$ cat src/rtl/btn_if.sv
// Button bundle between the pad-side driver and the conditioner.
// The master drives raw pad levels and enable; the slave returns clean levels and events.
interface btn_if #(
    parameter int N_BTN = 8
);
    logic [N_BTN-1:0] btn_raw;
    logic             en;
    logic [N_BTN-1:0] btn_level;
    logic [N_BTN-1:0] btn_press;
    logic [N_BTN-1:0] btn_release;
    logic             press_valid;
    logic [2:0]       press_idx;
    logic             multi_press;

    modport master (
        output btn_raw, en,
        input  btn_level, btn_press, btn_release, press_valid, press_idx, multi_press
    );

    modport slave (
        input  btn_raw, en,
        output btn_level, btn_press, btn_release, press_valid, press_idx, multi_press
    );
endinterface

$ cat src/rtl/btn_conditioner.sv
// Synchronises and debounces raw pad buttons, emitting clean levels, one-cycle
// press/release pulses and an encoded lowest-index press for the game FSM.
module btn_conditioner #(
    parameter int N_BTN     = 8,
    parameter int DB_CYCLES = 16,
    parameter int CNT_W     = 5
) (
    input  logic  clk,
    input  logic  rst_n,
    btn_if.slave  btn
);
    localparam logic [CNT_W-1:0] CNT_LAST = CNT_W'(DB_CYCLES - 1);

    logic [N_BTN-1:0]            sync1_q, sync2_q;
    logic [N_BTN-1:0]            level_q, level_d;
    logic [N_BTN-1:0]            press_q, press_d;
    logic [N_BTN-1:0]            release_q, release_d;
    logic [N_BTN-1:0][CNT_W-1:0] cnt_q, cnt_d;
    logic                        valid_q, valid_d;
    logic                        multi_q, multi_d;
    logic [2:0]                  idx_q, idx_d;
    logic                        seen;

    always_comb begin
        // NOTE: every combinational output gets a default first so no path infers a latch.
        level_d   = level_q;
        cnt_d     = cnt_q;
        press_d   = '0;
        release_d = '0;
        if (btn.en) begin
            for (int i = 0; i < N_BTN; i++) begin
                if (sync2_q[i] == level_q[i]) begin
                    cnt_d[i] = '0;
                end else if (cnt_q[i] == CNT_LAST) begin
                    level_d[i]   = sync2_q[i];
                    cnt_d[i]     = '0;
                    press_d[i]   = sync2_q[i];
                    release_d[i] = ~sync2_q[i];
                end else begin
                    cnt_d[i] = cnt_q[i] + CNT_W'(1);
                end
            end
        end

        // Encoder looks at the next-state press vector so it lines up with btn_press.
        valid_d = |press_d;
        idx_d   = '0;
        for (int i = N_BTN - 1; i >= 0; i--) begin
            if (press_d[i]) idx_d = 3'(i);
        end
        multi_d = 1'b0;
        seen    = 1'b0;
        for (int i = 0; i < N_BTN; i++) begin
            if (press_d[i]) begin
                if (seen) multi_d = 1'b1;
                seen = 1'b1;
            end
        end
    end

    // NOTE: sequential state uses non-blocking assignments so all flops update together.
    always_ff @(posedge clk or negedge rst_n) begin
        if (!rst_n) begin
            sync1_q   <= '0;
            sync2_q   <= '0;
            level_q   <= '0;
            press_q   <= '0;
            release_q <= '0;
            cnt_q     <= '0;
            valid_q   <= 1'b0;
            multi_q   <= 1'b0;
            idx_q     <= '0;
        end else begin
            // Synchroniser runs regardless of en so resumed counting sees fresh samples.
            sync1_q   <= btn.btn_raw;
            sync2_q   <= sync1_q;
            level_q   <= level_d;
            press_q   <= press_d;
            release_q <= release_d;
            cnt_q     <= cnt_d;
            valid_q   <= valid_d;
            multi_q   <= multi_d;
            idx_q     <= idx_d;
        end
    end

    assign btn.btn_level   = level_q;
    assign btn.btn_press   = press_q;
    assign btn.btn_release = release_q;
    assign btn.press_valid = valid_q;
    assign btn.press_idx   = idx_q;
    assign btn.multi_press = multi_q;
endmodule

$ cat src/flat_wrapper.sv
// flat-port wrapper written by rule: the top's interface ports become plain ports
module btn_conditioner_flat 
#(
    parameter int N_BTN     = 8,
    parameter int DB_CYCLES = 16,
    parameter int CNT_W     = 5
)
  (clk, rst_n, btn_btn_raw, btn_en, btn_btn_level, btn_btn_press, btn_btn_release, btn_press_valid, btn_press_idx, btn_multi_press);
  btn_if #(.N_BTN(N_BTN)) btn_i ();
  input  logic clk;
  input  logic rst_n;
  input wire logic [$bits(btn_i.btn_raw)-1:0] btn_btn_raw;
  input wire logic [$bits(btn_i.en)-1:0] btn_en;
  output wire logic [$bits(btn_i.btn_level)-1:0] btn_btn_level;
  output wire logic [$bits(btn_i.btn_press)-1:0] btn_btn_press;
  output wire logic [$bits(btn_i.btn_release)-1:0] btn_btn_release;
  output wire logic [$bits(btn_i.press_valid)-1:0] btn_press_valid;
  output wire logic [$bits(btn_i.press_idx)-1:0] btn_press_idx;
  output wire logic [$bits(btn_i.multi_press)-1:0] btn_multi_press;
  assign btn_i.btn_raw = btn_btn_raw;
  assign btn_i.en = btn_en;
  assign btn_btn_level = btn_i.btn_level;
  assign btn_btn_press = btn_i.btn_press;
  assign btn_btn_release = btn_i.btn_release;
  assign btn_press_valid = btn_i.press_valid;
  assign btn_press_idx = btn_i.press_idx;
  assign btn_multi_press = btn_i.multi_press;
  btn_conditioner #(.N_BTN(N_BTN), .DB_CYCLES(DB_CYCLES), .CNT_W(CNT_W)) u_core (.clk(clk), .rst_n(rst_n), .btn(btn_i));
endmodule
$ cat config.mk
export PLATFORM = ihp-sg13g2
export DESIGN_NAME = btn_conditioner_flat
export DESIGN_NICKNAME = d
export VERILOG_FILES = /design/src/rtl/btn_if.sv /design/src/rtl/btn_conditioner.sv /design/src/flat_wrapper.sv
export SDC_FILE = /design/constraint.sdc
export NUM_CORES = 1
export LEC_CHECK = 0
export BUFFER_PORTS_ARGS = -buffer_cell sg13g2_buf_2
export CAP_MARGIN = 10
export CORE_MARGIN = 20
export CORE_UTILIZATION = 63
export CTS_BUF_LIST = sg13g2_buf_4
export CTS_CLUSTER_DIAMETER = 150
export DETAILED_ROUTE_END_ITERATION = 10
export PLACE_DENSITY = 0.93
export SETUP_SLACK_MARGIN = 0.15
export SYNTH_ARGS = -nofsm -noshare
export SYNTH_HDL_FRONTEND = slang
export SYNTH_SLANG_ARGS = --single-unit
$ cat constraint.sdc
create_clock -name clk -period 2.8 [get_ports clk]
set_input_delay 0.14 -clock clk [delete_from_list [all_inputs] [get_ports clk]]
set_output_delay 0.14 -clock clk [all_outputs]
set_load 0.01 [all_outputs]
======== After elaboration in Yosys (flattened, before gate mapping) ========
Cells that the tools add are included.
storage, ports and cells
  bits of input ports ..................... 11
  flip-flop bits (word level) ............. 85
  word-level logic and storage cells ...... 151
  output and inout bits ................... 29
operators by class
  mux-type cells .......................... 79
  reductions and logical operators ........ 9
  bitwise operators ....................... 16
  $add $sub $neg .......................... 8
  equal/unequal tests ..................... 16
operators by type and width
  cell                                                                    count
  5-bit 2-to-1 mux                                                        16
  1-bit 2-to-1 mux                                                        53
  5-bit by 1-bit adder with 5-bit output (second input constant)          8
  5-bit by 4-bit equality test with 1-bit output (second input constant)  8
  3-bit 2-to-1 mux                                                        8
  3-bit AND reduction                                                     8
  8-bit 2-to-1 mux                                                        2
  1-bit inverter                                                          16
  1-bit equality test                                                     8
  8-bit OR reduction                                                      1

======== Longest topological paths before layout ========
Gate-level depths: netlist (run 1).
  depth in word-level cells ............... 19
  gate-level depth with buffers ........... 8
  gate-level depth less buffers ........... 8

======== Least setup slack after synthesis (run 1) ========
Ideal clock, no wire load.
  path kind ............................... reg2reg
  start point ............................. reg u_core.cnt_q[35] (netlist bit)
  end point ............................... reg u_core.idx_q[0], in the netlist u_core.btn.press_idx[0]
  buffers on the path ..................... 0
  setup time .............................. 0.138 ns
  data required time ...................... 2.662 ns
  clock period less this slack ............ 1.141 ns
  data arrival time ....................... 1.003 ns
  stages on the path, launching flop included .. 7
  setup slack ............................. 1.659 ns
  path through ............................ dfrbpq_1 -> and3_2 -> nand4_1 -> nor3_2 -> nor2b_1 -> o21ai_1 -> a221oi_1
between the ends
  longest elaborated chain between the ends .. 12
RTL lines
  what                                            RTL line               RTL
  start, declared                                 btn_conditioner.sv:18  logic [N_BTN-1:0][CNT_W-1:0] cnt_q, cnt_d;
  start signal, assigned                          btn_conditioner.sv:80  cnt_q <= cnt_d;
  5-bit by 4-bit equality test with 1-bit output  btn_conditioner.sv:34  end else if (cnt_q[i] == CNT_LAST) begin
  1-bit 2-to-1 mux                                btn_conditioner.sv:34
  1-bit 2-to-1 mux                                btn_conditioner.sv:32  if (sync2_q[i] == level_q[i]) begin
  8-bit 2-to-1 mux                                btn_conditioner.sv:30  if (btn.en) begin
  via u_core.press_d[7]                           btn_conditioner.sv:16  logic [N_BTN-1:0] press_q, press_d;
  3-bit 2-to-1 mux (8 in a row)                   btn_conditioner.sv:49  if (press_d[i]) idx_d = 3'(i);
  via u_core.idx_d[0]                             btn_conditioner.sv:21  logic [2:0] idx_q, idx_d;
  end signal, assigned                            btn_conditioner.sv:83  idx_q <= idx_d;
  end, declared                                   btn_conditioner.sv:21
The timed path passes the listed nets, and every way through them passes these cells.
A chain may end at the register's enable or synchronous reset.

======== Worst setup path after layout (run 1) ========
  start point ............................. reg u_core.cnt_q[0] (netlist bit)
  end point ............................... reg u_core.multi_q, in the netlist u_core.btn.multi_press
between the ends
  longest elaborated chain between the ends .. 19
  elaborated cells between the ends (all ways) .. 25
  those cells by class .................... eq/ne: 1; mux: 24
RTL lines
  what                                                RTL line               RTL
  5-bit by 4-bit equality test with 1-bit output (*)  btn_conditioner.sv:34
  1-bit 2-to-1 mux (*)                                btn_conditioner.sv:34
  1-bit 2-to-1 mux (*)                                btn_conditioner.sv:32
  8-bit 2-to-1 mux (*)                                btn_conditioner.sv:30
  via u_core.press_d[0]                               btn_conditioner.sv:16
  1-bit 2-to-1 mux (*)                                btn_conditioner.sv:54  if (press_d[i]) begin
  1-bit 2-to-1 mux                                    btn_conditioner.sv:55  if (seen) multi_d = 1'b1;
  1-bit 2-to-1 mux                                    btn_conditioner.sv:54
  [5 not listed]                                      --
  1-bit 2-to-1 mux                                    btn_conditioner.sv:54
  1-bit 2-to-1 mux                                    btn_conditioner.sv:55
  1-bit 2-to-1 mux                                    btn_conditioner.sv:54
  1-bit 2-to-1 mux                                    btn_conditioner.sv:55
  1-bit 2-to-1 mux                                    btn_conditioner.sv:54
  1-bit 2-to-1 mux                                    btn_conditioner.sv:55
  1-bit 2-to-1 mux (*)                                btn_conditioner.sv:54
  via u_core.multi_d                                  btn_conditioner.sv:20  logic multi_q, multi_d;
  end signal, assigned                                btn_conditioner.sv:82  multi_q <= multi_d;
  end, declared                                       btn_conditioner.sv:20
The timed path passes the listed nets; every way through them passes the cells marked *.

==> implementation parameters, run 1 <==
Parameter                              Value

Synth
  Number of distinct library cells after synthesis ... 29
  Synth Area per Inst ... 19.1 µm²
  Cell type with the largest total area after synthesis ... sg13g2_dfrbpq_1
  Area share of the leading cell type in the synthesized netlist ... roughly 63%
  Nets in the synthesized netlist ... between 300 and 400
  Synth warnings ... 1
  Cell types occupying the most area after synthesis ... sg13g2_dfrbpq_1 63%, sg13g2_o21ai_1 6.8%, sg13g2_nand2_1 4.1%
  Part of the Yosys area used for sequential elements ... a little over three fifths
  Summed instance area of the synthesized netlist ... 6660 µm²
  Synthesis-stage register bit count ... 85
  Post-synthesis cell count ... ~350

Global route
  First-pass GRT wire length ... about 17000 µm
  GR Layer Usage Metal3 ... about 10%
  Number of global-route vias before repair ... about 2600
  Metal2 track utilization from global routing ... between 10% and 20%
  Total global-route track usage ... under 10%
  Maximum number of pins on one net before global-route repair ... 17
  Metal4 layer usage reported by global route ... less than 1%
  GRT Residual Overflow ... 0
  Antenna violations before repair ... 0
  Most utilized layer in the global route result ... Metal2

Floorplan
  Tap Count ... 0
  Initial cell density of the core ... approximately two thirds
  Vertical die dimension ... around 140 µm
  Total Die Area ... around 20000 µm²
  Core footprint ... between 10000 and 15000 µm²
  Die width ... approximately 140 µm
  Total I/O pin count ... 40
  Standard-cell row count ... 26

Cells and area
  Fill cell count ... 396
  Proportion of layout cells with a drive suffix above 1 ... around 15%
  Antenna diode count ... 0
  Fin area ... about 7500 µm²
  Multi-input combinational cell area ... ~2300 µm²
  Net total in the final layout ... between 400 and 500
  Area Growth Syn to Fin ... 13.2%
  Area taken by flip-flops and latches ... between 4000 and 5000 µm²

STA
  Sum of negative setup slack ... 0 ns
  Worst clock skew ... ~0.0053 ns
  Endpoints failing hold ... 0
  RSZ-0062 raised after global routing ... false
  Shortest clock period the worst path allows after layout ... 1.46 ns
  Worst-margin pin slew ... roughly 0.32 ns
  Fmax ... ~680 MHz
  Slew margin rel. ... between 80 and 90%
  Max-fanout violation count ... 1
  Final Cycle Share ... between 50% and 60%
  Max-slew violation count ... 0
  Number of setup violations in the final report ... 0

Flow run
  Max Cap Viol ... 0

Placement
  Placed wire-length estimate ... around 7600 µm
  GP Congestion ... roughly 0.49
  Port-buffer cells ... 39
  DP Area ... ~7100 µm²

Detailed routing
  Final antenna-violating net count ... 0
  Via count ... 2754
  DR WL/cell ... between 20 and 25 µm
  Metal4 wirelength from detailed routing ... 546 µm
  Final wirelength ... around 10000 µm
  Number of iterations in the first detailed-routing pass ... 4
  Count of unresolved DRC violations after routing ... 0
  Via-per-instance ratio ... approximately 6.3
  Routed length on Metal3 ... ~4000 µm
  Wire length on Metal2 ... 5830 µm
  DRT iter0 DRCs ... ~160

Pwr
  Power per standard cell area ... roughly 330 nW/µm²
  Cell leakage power ... 209 nW
  Switching power ... 406 µW
  Switching power as a share of total power ... ~17%
  Part of the total power dissipated in the clock network ... 20.2%
  Sequential Power Share ... ~74%
  Combinational group share of total power ... under 10%
  Peak supply drop ... 2.42 mV
  P_int ... slightly above 2 mW

Critical path
  Max FO, Critical Path ... 7
  Crit path launch type ... flip-flop
  Worst R2R End ... u_core.btn.multi_press
  Critical path capture point type ... flip-flop
  Required @ worst endpoint ... 2.95 ns
  Crit Path Category ... flip-flop to flip-flop
  Slack of the worst reg-to-reg path ... between 1 and 1.5 ns
  Arrival time at the worst endpoint ... ~1.6 ns
  R2r worst-path depth ... 6
  Crit Reg-Reg Startpoint ... u_core.cnt_q[0]

Clock network
  Register clock-pin slew on the reported worst setup and hold paths ... around 0.05 ns
  Clock insertion delay at the later pin of the skew report ... around 0.28 ns
  CTS tree ... built
  Depth of the CTS H-tree ... 4
  Number of clock buffers inserted by TritonCTS ... 17
  Clock root buffer ... sg13g2_buf_4
  Maximum count of clock buffers along a single path ... 2
  Clock sink count ... 85

Hold path
  Path type of the worst min-delay path ... primary input to asynchronous set/reset pin

Run status
  Failing checks ... fanout limit
  Result of the run ... finished, violations left
[cell usage after synthesis]
library cell     instances
sg13g2_nand4_1           4
sg13g2_dfrbpq_1         85
sg13g2_buf_1             7
sg13g2_or2_1             2
sg13g2_and4_1            1
sg13g2_nor3_2            2
sg13g2_inv_1            18
sg13g2_buf_8             1
sg13g2_nor4_1            3
sg13g2_and3_1            3
sg13g2_nand3b_1          1
sg13g2_nand3_1           5
sg13g2_nor3_1           15
sg13g2_nor4_2            3
sg13g2_and2_1           11
sg13g2_xnor2_1           7
sg13g2_nand2b_1         25
sg13g2_a21o_1            7
sg13g2_nor2b_1          11
sg13g2_mux2_1            9
sg13g2_xor2_1            1
sg13g2_or3_1             1
sg13g2_and3_2            3
sg13g2_a221oi_1          1
sg13g2_o21ai_1          50
sg13g2_a22oi_1           2
sg13g2_a21oi_1          16
sg13g2_nand2_1          38
sg13g2_nor2_1           17
[power groups by stage]
| stage | sequential [mW] | combinational (mW) | clock, mW |
|---|---|---|---|
| 2_1_floorplan | 1.81 | 0.0955 | 0 |
| 3_3_place_gp | 1.82 | 0.132 | 0 |
| 3_5_place_dp | 1.82 | 0.141 | 0 |
| 4_1_cts | 1.80 | 0.151 | 0.500 |
| 5_1_grt | 1.81 | 0.169 | 0.544 |
| 6_report | 1.80 | 0.151 | 0.494 |
[cell families (layout without fill, tap and decap cells)]
kind of cell              Yosys count  in the layout  share of synthesized area (%)
and+or+nand+nor                   145            145                           19.8
muxes                               9              9                           2.45
buffers and inverters              26            115                           2.59
DFF                                85             85                           62.6
AOI/OAI and AO/OA                  76             76                           10.9
xor gates and xnor gates            8              8                           1.74
[what timing repair did]
item / 4_1_cts / 5_1_grt
hold buffers: 8 / 0
setup buffers: 0 / 0
endpoints found under the hold margin: 8 / 0
endpoints found under the setup margin: 0 / 0
gates resized for setup: 0 / 0
[through the flow]
step	hold WS [ns]	worst slack, ns	utilization (%)	cells	power, mW
2_1_floorplan	0.172	1.66	-	349	1.90
3_3_place_gp	0.184	1.35	70.6	402	1.95
3_5_place_dp	0.184	1.25	70.6	402	1.96
4_1_cts	0.0732	1.37	75.0	438	2.45
5_1_grt	0.0591	1.24	75.0	438	2.52
6_report	0.0840	1.34	75.0	438	2.45
[routing by layer]
layer / share of wire (%) / up-vias
Metal1: - / 1425
Metal2: 56 / 1250
Metal3: 39 / 77
Metal4: 5.2 / 2
Metal5: 0.029 / -
[worst max path at each step]
| stage | end | slack, ns | depth (start not counted) | start |
|---|---|---|---|---|
| 2_1_floorplan | u_core.btn.press_idx[0] | 1.66 | 6 | u_core.cnt_q[35] |
| 3_3_place_gp | u_core.btn.press_idx[0] | 1.35 | 8 | btn_en |
| 3_5_place_dp | u_core.btn.press_idx[1] | 1.25 | 8 | btn_en |
| 4_1_cts | u_core.btn.multi_press | 1.37 | 6 | u_core.cnt_q[0] |
| 5_1_grt | u_core.btn.multi_press | 1.24 | 6 | u_core.cnt_q[0] |
| 6_report | u_core.btn.multi_press | 1.34 | 6 | u_core.cnt_q[0] |
[cell type report]
class | instances | area share (%)
sequential | 85 | 55.3
clock inverter | 11 | 0.795
multi-input combinational | 238 | 30.8
inverter | 18 | 1.30
timing repair buffer | 69 | 8.55
clock buffer | 17 | 3.28
[sequential cells by signal, summed over array words and instances, names as in the netlist]
name                    count
u_core.btn.btn_level        8
u_core.btn.btn_press        8
u_core.btn.btn_release      8
u_core.btn.multi_press      1
u_core.btn.press_idx        3
u_core.btn.press_valid      1
u_core.cnt_q               40
u_core.sync1_q              8
u_core.sync2_q              8
[critical path: stages, from the launching register on]
cell and delay, ns:
sg13g2_dfrbpq_1 0.27, sg13g2_nand4_1 0.27, sg13g2_nor4_2 0.30, sg13g2_nor2_1 0.18
sg13g2_o21ai_1 0.13, sg13g2_a22oi_1 0.09, sg13g2_a22oi_1 0.09
[layout by cell type, fill, tap and decap left out, drive strengths merged]
master	count
xor2	1
nand4	4
o21ai	50
or2	2
nor4	6
a21oi	16
nor2b	11
nor3	17
and2	11
nand2	38
mux2	9
a22oi	2
xnor2	7
buf	78
nand3	5
and4	1
and3	6
inv	29
dlygate4sd3	8
nor2	17
a21o	7
nand3b	1
nand2b	25
a221oi	1
dfrbpq	85
or3	1
(Power assumes the default switching activity.)
==> inputs of run 2 (changes only) <==
--- a/config.mk
+++ b/config.mk
@@ -8,11 +8,11 @@
 export BUFFER_PORTS_ARGS = -buffer_cell sg13g2_buf_2
 export CAP_MARGIN = 10
 export CORE_MARGIN = 20
-export CORE_UTILIZATION = 63
+export CORE_UTILIZATION = 59
 export CTS_BUF_LIST = sg13g2_buf_4
 export CTS_CLUSTER_DIAMETER = 150
 export DETAILED_ROUTE_END_ITERATION = 10
-export PLACE_DENSITY = 0.93
+export PLACE_DENSITY = 0.88
 export SETUP_SLACK_MARGIN = 0.15
 export SYNTH_ARGS = -nofsm -noshare
 export SYNTH_HDL_FRONTEND = slang
==> constraint.sdc (replaced) <==
create_clock -name clk -period 1.45 [get_ports clk]
set_input_delay 0.0725 -clock clk [delete_from_list [all_inputs] [get_ports clk]]
set_output_delay 0.0725 -clock clk [all_outputs]
set_load 0.01 [all_outputs]
==> implementation parameters, run 2 (synthesis results as in run 1) <==
Parameter                              Value

Critical path
  Worst setup path start ... u_core.cnt_q[0] (unchanged)
  Crit Reg-Reg Startpoint ... u_core.cnt_q[0] (unchanged)
  Crit Path Category ... flip-flop to flip-flop (unchanged)
  Largest delay share family, worst path ... simple AND/OR/NAND/NOR gates (unchanged)
  Delay of the slowest cell on the worst path ... 0.25 ns (was 0.30 ns)
  Critical path capture point type ... flip-flop (unchanged)
  CP most frequent cell ... sg13g2_a22oi_1 (unchanged)
  Required @ worst endpoint ... 1.60 ns (was 2.95 ns)
  CP max-delay cell ... sg13g2_dfrbpq_1 (was sg13g2_nor4_2)
  Slack of the worst reg-to-reg path ... 0.17 ns (was 1.34 ns)
  Worst R2R End ... u_core.btn.multi_press (unchanged)
  Worst path cell trace ... nand4_1, nor4_2, buf_2, buf_1, a21oi_1, o21ai_1, a22oi_1, a22oi_1 (was nand4_1, nor4_2, nor2_1, o21ai_1, a22oi_1, a22oi_1)
  Max FO, Critical Path ... 7 (unchanged)
  Arrival time at the worst endpoint ... 1.43 ns (was 1.61 ns)
  Total buffers and inverters traversed by the critical path ... 2 (was 0)
  Crit path launch type ... flip-flop (unchanged)
  R2r worst-path depth ... 8 (was 6)

STA
  RSZ-0062 raised after global routing ... true (was false)
  Endpoints failing hold ... 0 (unchanged)
  Fmax ... 782 MHz (was 685 MHz)
  Final Cycle Share ... 88.2% (was 52.1%)
  Max-fanout violation count ... 1 (unchanged)
  Worst clock skew ... 0.00964 ns (was 0.00528 ns)
  Number of setup violations in the final report ... 0 (unchanged)
  Worst-margin pin slew ... 0.276 ns (was 0.319 ns)
  Sum of negative setup slack ... 0 ns (unchanged)
  Max-slew violation count ... 0 (unchanged)
  Shortest clock period the worst path allows after layout ... 1.28 ns (was 1.46 ns)
  Slew margin rel. ... 89.0% (was 87.3%)

Floorplan
  Die width ... 146 µm (was 143 µm)
  Vertical die dimension ... 146 µm (was 143 µm)
  Tap Count ... 0 (unchanged)
  Initial cell density of the core ... 61.8% (was 66.2%)
  Core footprint ... 10800 µm² (was 10000 µm²)
  Total Die Area ... 21400 µm² (was 20400 µm²)
  Total I/O pin count ... 40 (unchanged)
  Standard-cell row count ... 27 (was 26)

Pwr
  Power per standard cell area ... 618 nW/µm² (was 325 nW/µm²)
  Cell leakage power ... 241 nW (was 209 nW)
  Peak supply drop ... 4.44 mV (was 2.42 mV)
  Final Total Pwr ... 4.76 mW (was 2.45 mW)

Cells and area
  Biggest register ... u_core.cnt_q (unchanged)
  Most common library cell in the layout ignoring fill and taps ... sg13g2_dfrbpq_1 (unchanged)
  Area Growth Syn to Fin ... 15.6% (was 13.2%)
  Number of flip-flops under the largest register name ... 40 (unchanged)
  Antenna diode count ... 0 (unchanged)
  Net total in the final layout ... 458 (was 440)
  Proportion of layout cells with a drive suffix above 1 ... 14.9% (was 14.6%)
  Most used cells in the layout excluding fill and tap cells ... 85 x sg13g2_dfrbpq_1, 50 x sg13g2_o21ai_1, 40 x sg13g2_buf_2 (was 85 x sg13g2_dfrbpq_1, 50 x sg13g2_o21ai_1, 39 x sg13g2_buf_2)
  Fill cell count ... 462 (was 396)

Clock network
  Number of clock buffers inserted by TritonCTS ... 17 (unchanged)
  Depth of the CTS H-tree ... 4 (unchanged)
  Clock insertion delay at the later pin of the skew report ... 0.29 ns (was 0.28 ns)
  Clock root buffer ... sg13g2_buf_4 (unchanged)
  Maximum count of clock buffers along a single path ... 2 (unchanged)
  CTS tree ... built (unchanged)
  Register clock-pin slew on the reported worst setup and hold paths ... 0.05 ns (about the same)
  Clock sink count ... 85 (unchanged)

Global route
  Antenna violations before repair ... 0 (unchanged)
  Total global-route track usage ... 6.86% (was 7.18%)
  Number of global-route vias before repair ... 2758 (was 2626)
  First-pass GRT wire length ... 16900 µm (was 16500 µm)
  Maximum number of pins on one net before global-route repair ... 17 (unchanged)
  GRT Residual Overflow ... 0 (unchanged)

Hold path
  Path type of the worst min-delay path ... primary input to asynchronous set/reset pin (unchanged)

Detailed routing
  Number of iterations in the first detailed-routing pass ... 4 (unchanged)
  Count of unresolved DRC violations after routing ... 0 (unchanged)
  Final antenna-violating net count ... 0 (unchanged)
  Final wirelength ... 11000 µm (was 10400 µm)
  Via-per-instance ratio ... 6.29 (about the same)
  DRT iter0 DRCs ... 261 (was 156)
  Via count ... 2868 (was 2754)
  DR WL/cell ... 24.1 µm (was 23.8 µm)

Flow run
  Max Cap Viol ... 0 (unchanged)

Placement
  Placed wire-length estimate ... 7960 µm (was 7620 µm)
  Port-buffer cells ... 39 (unchanged)
  GP Congestion ... 0.490 (was 0.487)

Run status
  Failing checks ... fanout limit (unchanged)
  Result of the run ... finished, violations left (unchanged)
run 2: cell count changes in the layout (fill, tap and decap cells not counted):
cell,change
sg13g2_nor4_1,-1
sg13g2_nor2_1,-1
sg13g2_nor4_2,+1
sg13g2_nor2_2,+1
sg13g2_buf_1,+16
sg13g2_buf_2,+1
sg13g2_buf_8,+1
run 2: metrics by stage:
step	util, %	area, µm²	hold slack [ns]	cells	setup WS [ns]
3_3_place_gp	66.4	7150	0.163	408	0.290
5_1_grt	71.4	7690	0.00446	456	0.0866
6_report	71.4	7690	0.0300	456	0.171
3_5_place_dp	66.4	7150	0.163	408	0.196
2_1_floorplan	-	6660	0.105	349	0.309
4_1_cts	70.4	7590	0.0148	444	0.170
run 2: worst max path at each step:
stage / end / depth (start not counted)
4_1_cts: u_core.btn.multi_press / 6
6_report: u_core.btn.multi_press / 8
3_5_place_dp: u_core.btn.multi_press / 6
5_1_grt: u_core.btn.multi_press / 7
2_1_floorplan: u_core.btn.press_idx[0] / 6
3_3_place_gp: u_core.btn.multi_press / 6
run 2: layout make-up:
class                           count  area (µm²)  area share (%)
Sequential cell                    85        4160            54.1
Multi-Input combinational cell    238        2330            30.3
Timing Repair Buffer               87         793            10.3
Clock buffer                       17         247            3.21
Inverter                           18        98.0            1.27
Clock inverter                     11        59.9           0.778
run 2: repair_timing:
action,in CTS,in global routing
endpoints found under the hold margin,8,0
endpoints found under the setup margin,0,3
hold buffers,8,0
setup buffers,0,12
resized for setup,0,2
run 2: worst register-to-register path, stage by stage (launching register included):
cell             delay [ns]
sg13g2_dfrbpq_1        0.25
sg13g2_nand4_1         0.21
sg13g2_nor4_2          0.16
sg13g2_buf_2           0.13
sg13g2_buf_1           0.08
sg13g2_a21oi_1         0.06
sg13g2_o21ai_1         0.05
sg13g2_a22oi_1         0.10
sg13g2_a22oi_1         0.10
run 2: where the power goes:
group | internal, mW | total [mW] | switching, mW
clock | 0.450 | 0.964 | 0.514
combinational | 0.133 | 0.308 | 0.175
sequential | 3.37 | 3.48 | 0.117
run 2: routing by layer:
layer,vias to the layer above,routed length [µm],global-route usage [%]
Metal2,1302,6110,19.0
Metal1,1467,-,-
Metal5,-,0,0
Metal4,0,484,0
Metal3,99,4380,9.64
==> inputs of run 3 (changes only) <==
--- a/config.mk
+++ b/config.mk
@@ -8,11 +8,10 @@
 export BUFFER_PORTS_ARGS = -buffer_cell sg13g2_buf_2
 export CAP_MARGIN = 10
 export CORE_MARGIN = 20
-export CORE_UTILIZATION = 59
-export CTS_BUF_LIST = sg13g2_buf_4
+export CORE_UTILIZATION = 57
 export CTS_CLUSTER_DIAMETER = 150
 export DETAILED_ROUTE_END_ITERATION = 10
-export PLACE_DENSITY = 0.88
+export PLACE_DENSITY = 0.86
 export SETUP_SLACK_MARGIN = 0.15
 export SYNTH_ARGS = -nofsm -noshare
 export SYNTH_HDL_FRONTEND = slang
==> implementation parameters, run 3 (synthesis results as in run 1) <==
Parameter                              Value

Floorplan
  Vertical die dimension ... 148 µm (was 146 µm)
  Total Die Area ... 21900 µm² (was 21400 µm²)
  Core footprint ... 11000 µm² (was 10800 µm²)
  Die width ... 148 µm (was 146 µm)
  Total I/O pin count ... 40 (unchanged)
  Tap Count ... 0 (unchanged)
  Standard-cell row count ... 27 (unchanged)
  Initial cell density of the core ... 60.6% (was 61.8%)

STA
  Slew margin rel. ... 88.0% (was 89.0%)
  Worst-margin pin slew ... 0.301 ns (was 0.276 ns)
  Fmax ... 766 MHz (was 782 MHz)
  Max-fanout violation count ... 1 (unchanged)
  Shortest clock period the worst path allows after layout ... 1.30 ns (was 1.28 ns)
  RSZ-0062 raised after global routing ... true (unchanged)
  Worst clock skew ... 0.00418 ns (was 0.00964 ns)
  Endpoints failing hold ... 0 (unchanged)
  Max-slew violation count ... 0 (unchanged)
  Number of setup violations in the final report ... 0 (unchanged)
  Sum of negative setup slack ... 0 ns (unchanged)
  Final Cycle Share ... 90.0% (was 88.2%)

Clock network
  Number of clock buffers inserted by TritonCTS ... 17 (unchanged)
  Depth of the CTS H-tree ... 4 (unchanged)
  Maximum count of clock buffers along a single path ... 2 (unchanged)
  Clock sink count ... 85 (unchanged)
  Clock root buffer ... sg13g2_buf_4 (unchanged)
  Clock insertion delay at the later pin of the skew report ... 0.33 ns (was 0.29 ns)
  CTS tree ... built (unchanged)
  Register clock-pin slew on the reported worst setup and hold paths ... 0.03 ns (was 0.05 ns)

Flow run
  Max Cap Viol ... 0 (unchanged)

Global route
  Maximum number of pins on one net before global-route repair ... 17 (unchanged)
  Total global-route track usage ... 6.70% (was 6.86%)
  Antenna violations before repair ... 0 (unchanged)
  GRT Residual Overflow ... 0 (unchanged)
  First-pass GRT wire length ... 16400 µm (was 16900 µm)
  Number of global-route vias before repair ... 2667 (was 2758)

Critical path
  Critical path capture point type ... flip-flop (unchanged)
  Arrival time at the worst endpoint ... 1.50 ns (was 1.43 ns)
  Crit path launch type ... primary input (was flip-flop)
  Required @ worst endpoint ... 1.65 ns (was 1.60 ns)
  Crit Path Category ... primary input to flip-flop (was flip-flop to flip-flop)
  Max FO, Critical Path ... 8 (was 7)

Run status
  Failing checks ... fanout limit (unchanged)
  Result of the run ... finished, violations left (unchanged)

Detailed routing
  Number of iterations in the first detailed-routing pass ... 4 (unchanged)
  Via-per-instance ratio ... 6.10 (was 6.29)
  Via count ... 2777 (was 2868)
  DRT iter0 DRCs ... 145 (was 261)
  Final antenna-violating net count ... 0 (unchanged)
  Count of unresolved DRC violations after routing ... 0 (unchanged)
  DR WL/cell ... 23.5 µm (was 24.1 µm)
  Final wirelength ... 10700 µm (was 11000 µm)

Cells and area
  Biggest register ... u_core.cnt_q (unchanged)
  Area Growth Syn to Fin ... 17.7% (was 15.6%)
  Number of flip-flops under the largest register name ... 40 (unchanged)
  Fill cell count ... 494 (was 462)
  Net total in the final layout ... 457 (was 458)
  Most used cells in the layout excluding fill and tap cells ... 85 x sg13g2_dfrbpq_1, 50 x sg13g2_o21ai_1, 41 x sg13g2_buf_2 (was 85 x sg13g2_dfrbpq_1, 50 x sg13g2_o21ai_1, 40 x sg13g2_buf_2)
  Most common library cell in the layout ignoring fill and taps ... sg13g2_dfrbpq_1 (unchanged)
  Antenna diode count ... 0 (unchanged)
  Proportion of layout cells with a drive suffix above 1 ... 15.2% (was 14.9%)

Pwr
  Peak supply drop ... 14.3 mV (was 4.44 mV)
  Final Total Pwr ... 5.23 mW (was 4.76 mW)
  Power per standard cell area ... 668 nW/µm² (was 618 nW/µm²)
  Cell leakage power ... 245 nW (was 241 nW)

Placement
  Port-buffer cells ... 39 (unchanged)
  GP Congestion ... 0.503 (was 0.490)
  Placed wire-length estimate ... 7950 µm (was 7960 µm)

Hold path
  Path type of the worst min-delay path ... primary input to asynchronous set/reset pin (unchanged)
-- run 3: cell types whose count changed in the layout (fill, tap and decap cells not counted), sizes merged --
cell,change
buf,-2
dlygate4sd3,+1
-- run 3: area by class of cell --
cell class	instances	area (µm²)	area share (%)
Sequential cell	85	4160	53.2
Inverter	18	98.0	1.25
Clock buffer	17	392	5.00
Timing Repair Buffer	86	780	9.96
Multi-Input combinational cell	238	2340	29.8
Clock inverter	11	59.9	0.765
-- run 3: timing repair --
| action | in CTS | in global routing |
|---|---|---|
| resized for setup | 0 | 3 |
| hold buffers | 9 | 0 |
| setup buffers | 0 | 9 |
| setup endpoints to repair | 0 | 3 |
| hold endpoints to repair | 11 | 0 |
-- run 3: final timing paths --
check / start / to / slack [ns] / depth (start not counted)
worst max-delay path: btn_en / u_core.btn.multi_press / 0.15 / 9
worst min-delay path: rst_n / u_core.cnt_q[10] / 0.11 / 2
worst max register to register: u_core.cnt_q[0] / u_core.btn.multi_press / 0.16 / 7
worst min register to register: u_core.sync1_q[3] / u_core.sync2_q[3] / 0.19 / 0
max in group asynchronous: rst_n / u_core.btn.btn_release[2] / 0.97 / 3
min in group clk: u_core.sync1_q[3] / u_core.sync2_q[3] / 0.19 / 0
-- run 3: power breakdown --
group,internal (mW),switching (mW)
Combinational,0.132,0.165
Clock,0.854,0.596
Sequential,3.38,0.109
Total,4.36,0.871
-- run 3: per-stage QoR --
| stage | hold slack, ns | worst slack, ns | instance area (µm²) | utilization (%) | std cells |
|---|---|---|---|---|---|
| final | 0.111 | 0.145 | 7830 | 71.4 | 455 |
| after global routing | 0.117 | 0.101 | 7830 | 71.4 | 455 |
| after CTS | 0.107 | 0.171 | 7740 | 70.6 | 446 |
| after detailed placement | 0.164 | 0.182 | 7150 | 65.1 | 409 |
| after global placement | 0.163 | 0.281 | 7150 | 65.1 | 409 |
| after floorplan | 0.105 | 0.309 | 6660 | - | 349 |
-- run 3: metal layers --
layer	wire, µm	global-route usage [%]
Metal5	0	0
Metal4	342	0
Metal2	6060	18.1
Metal3	4280	9.75
-- run 3: critical path, cell delays in order --
cell and delay (ns):
sg13g2_dlygate4sd3_1 0.34, sg13g2_buf_2 0.12, sg13g2_buf_1 0.16, sg13g2_and2_1 0.13, sg13g2_and4_1 0.27, sg13g2_nor4_2 0.08
sg13g2_o21ai_1 0.12, sg13g2_a22oi_1 0.10, sg13g2_a22oi_1 0.11
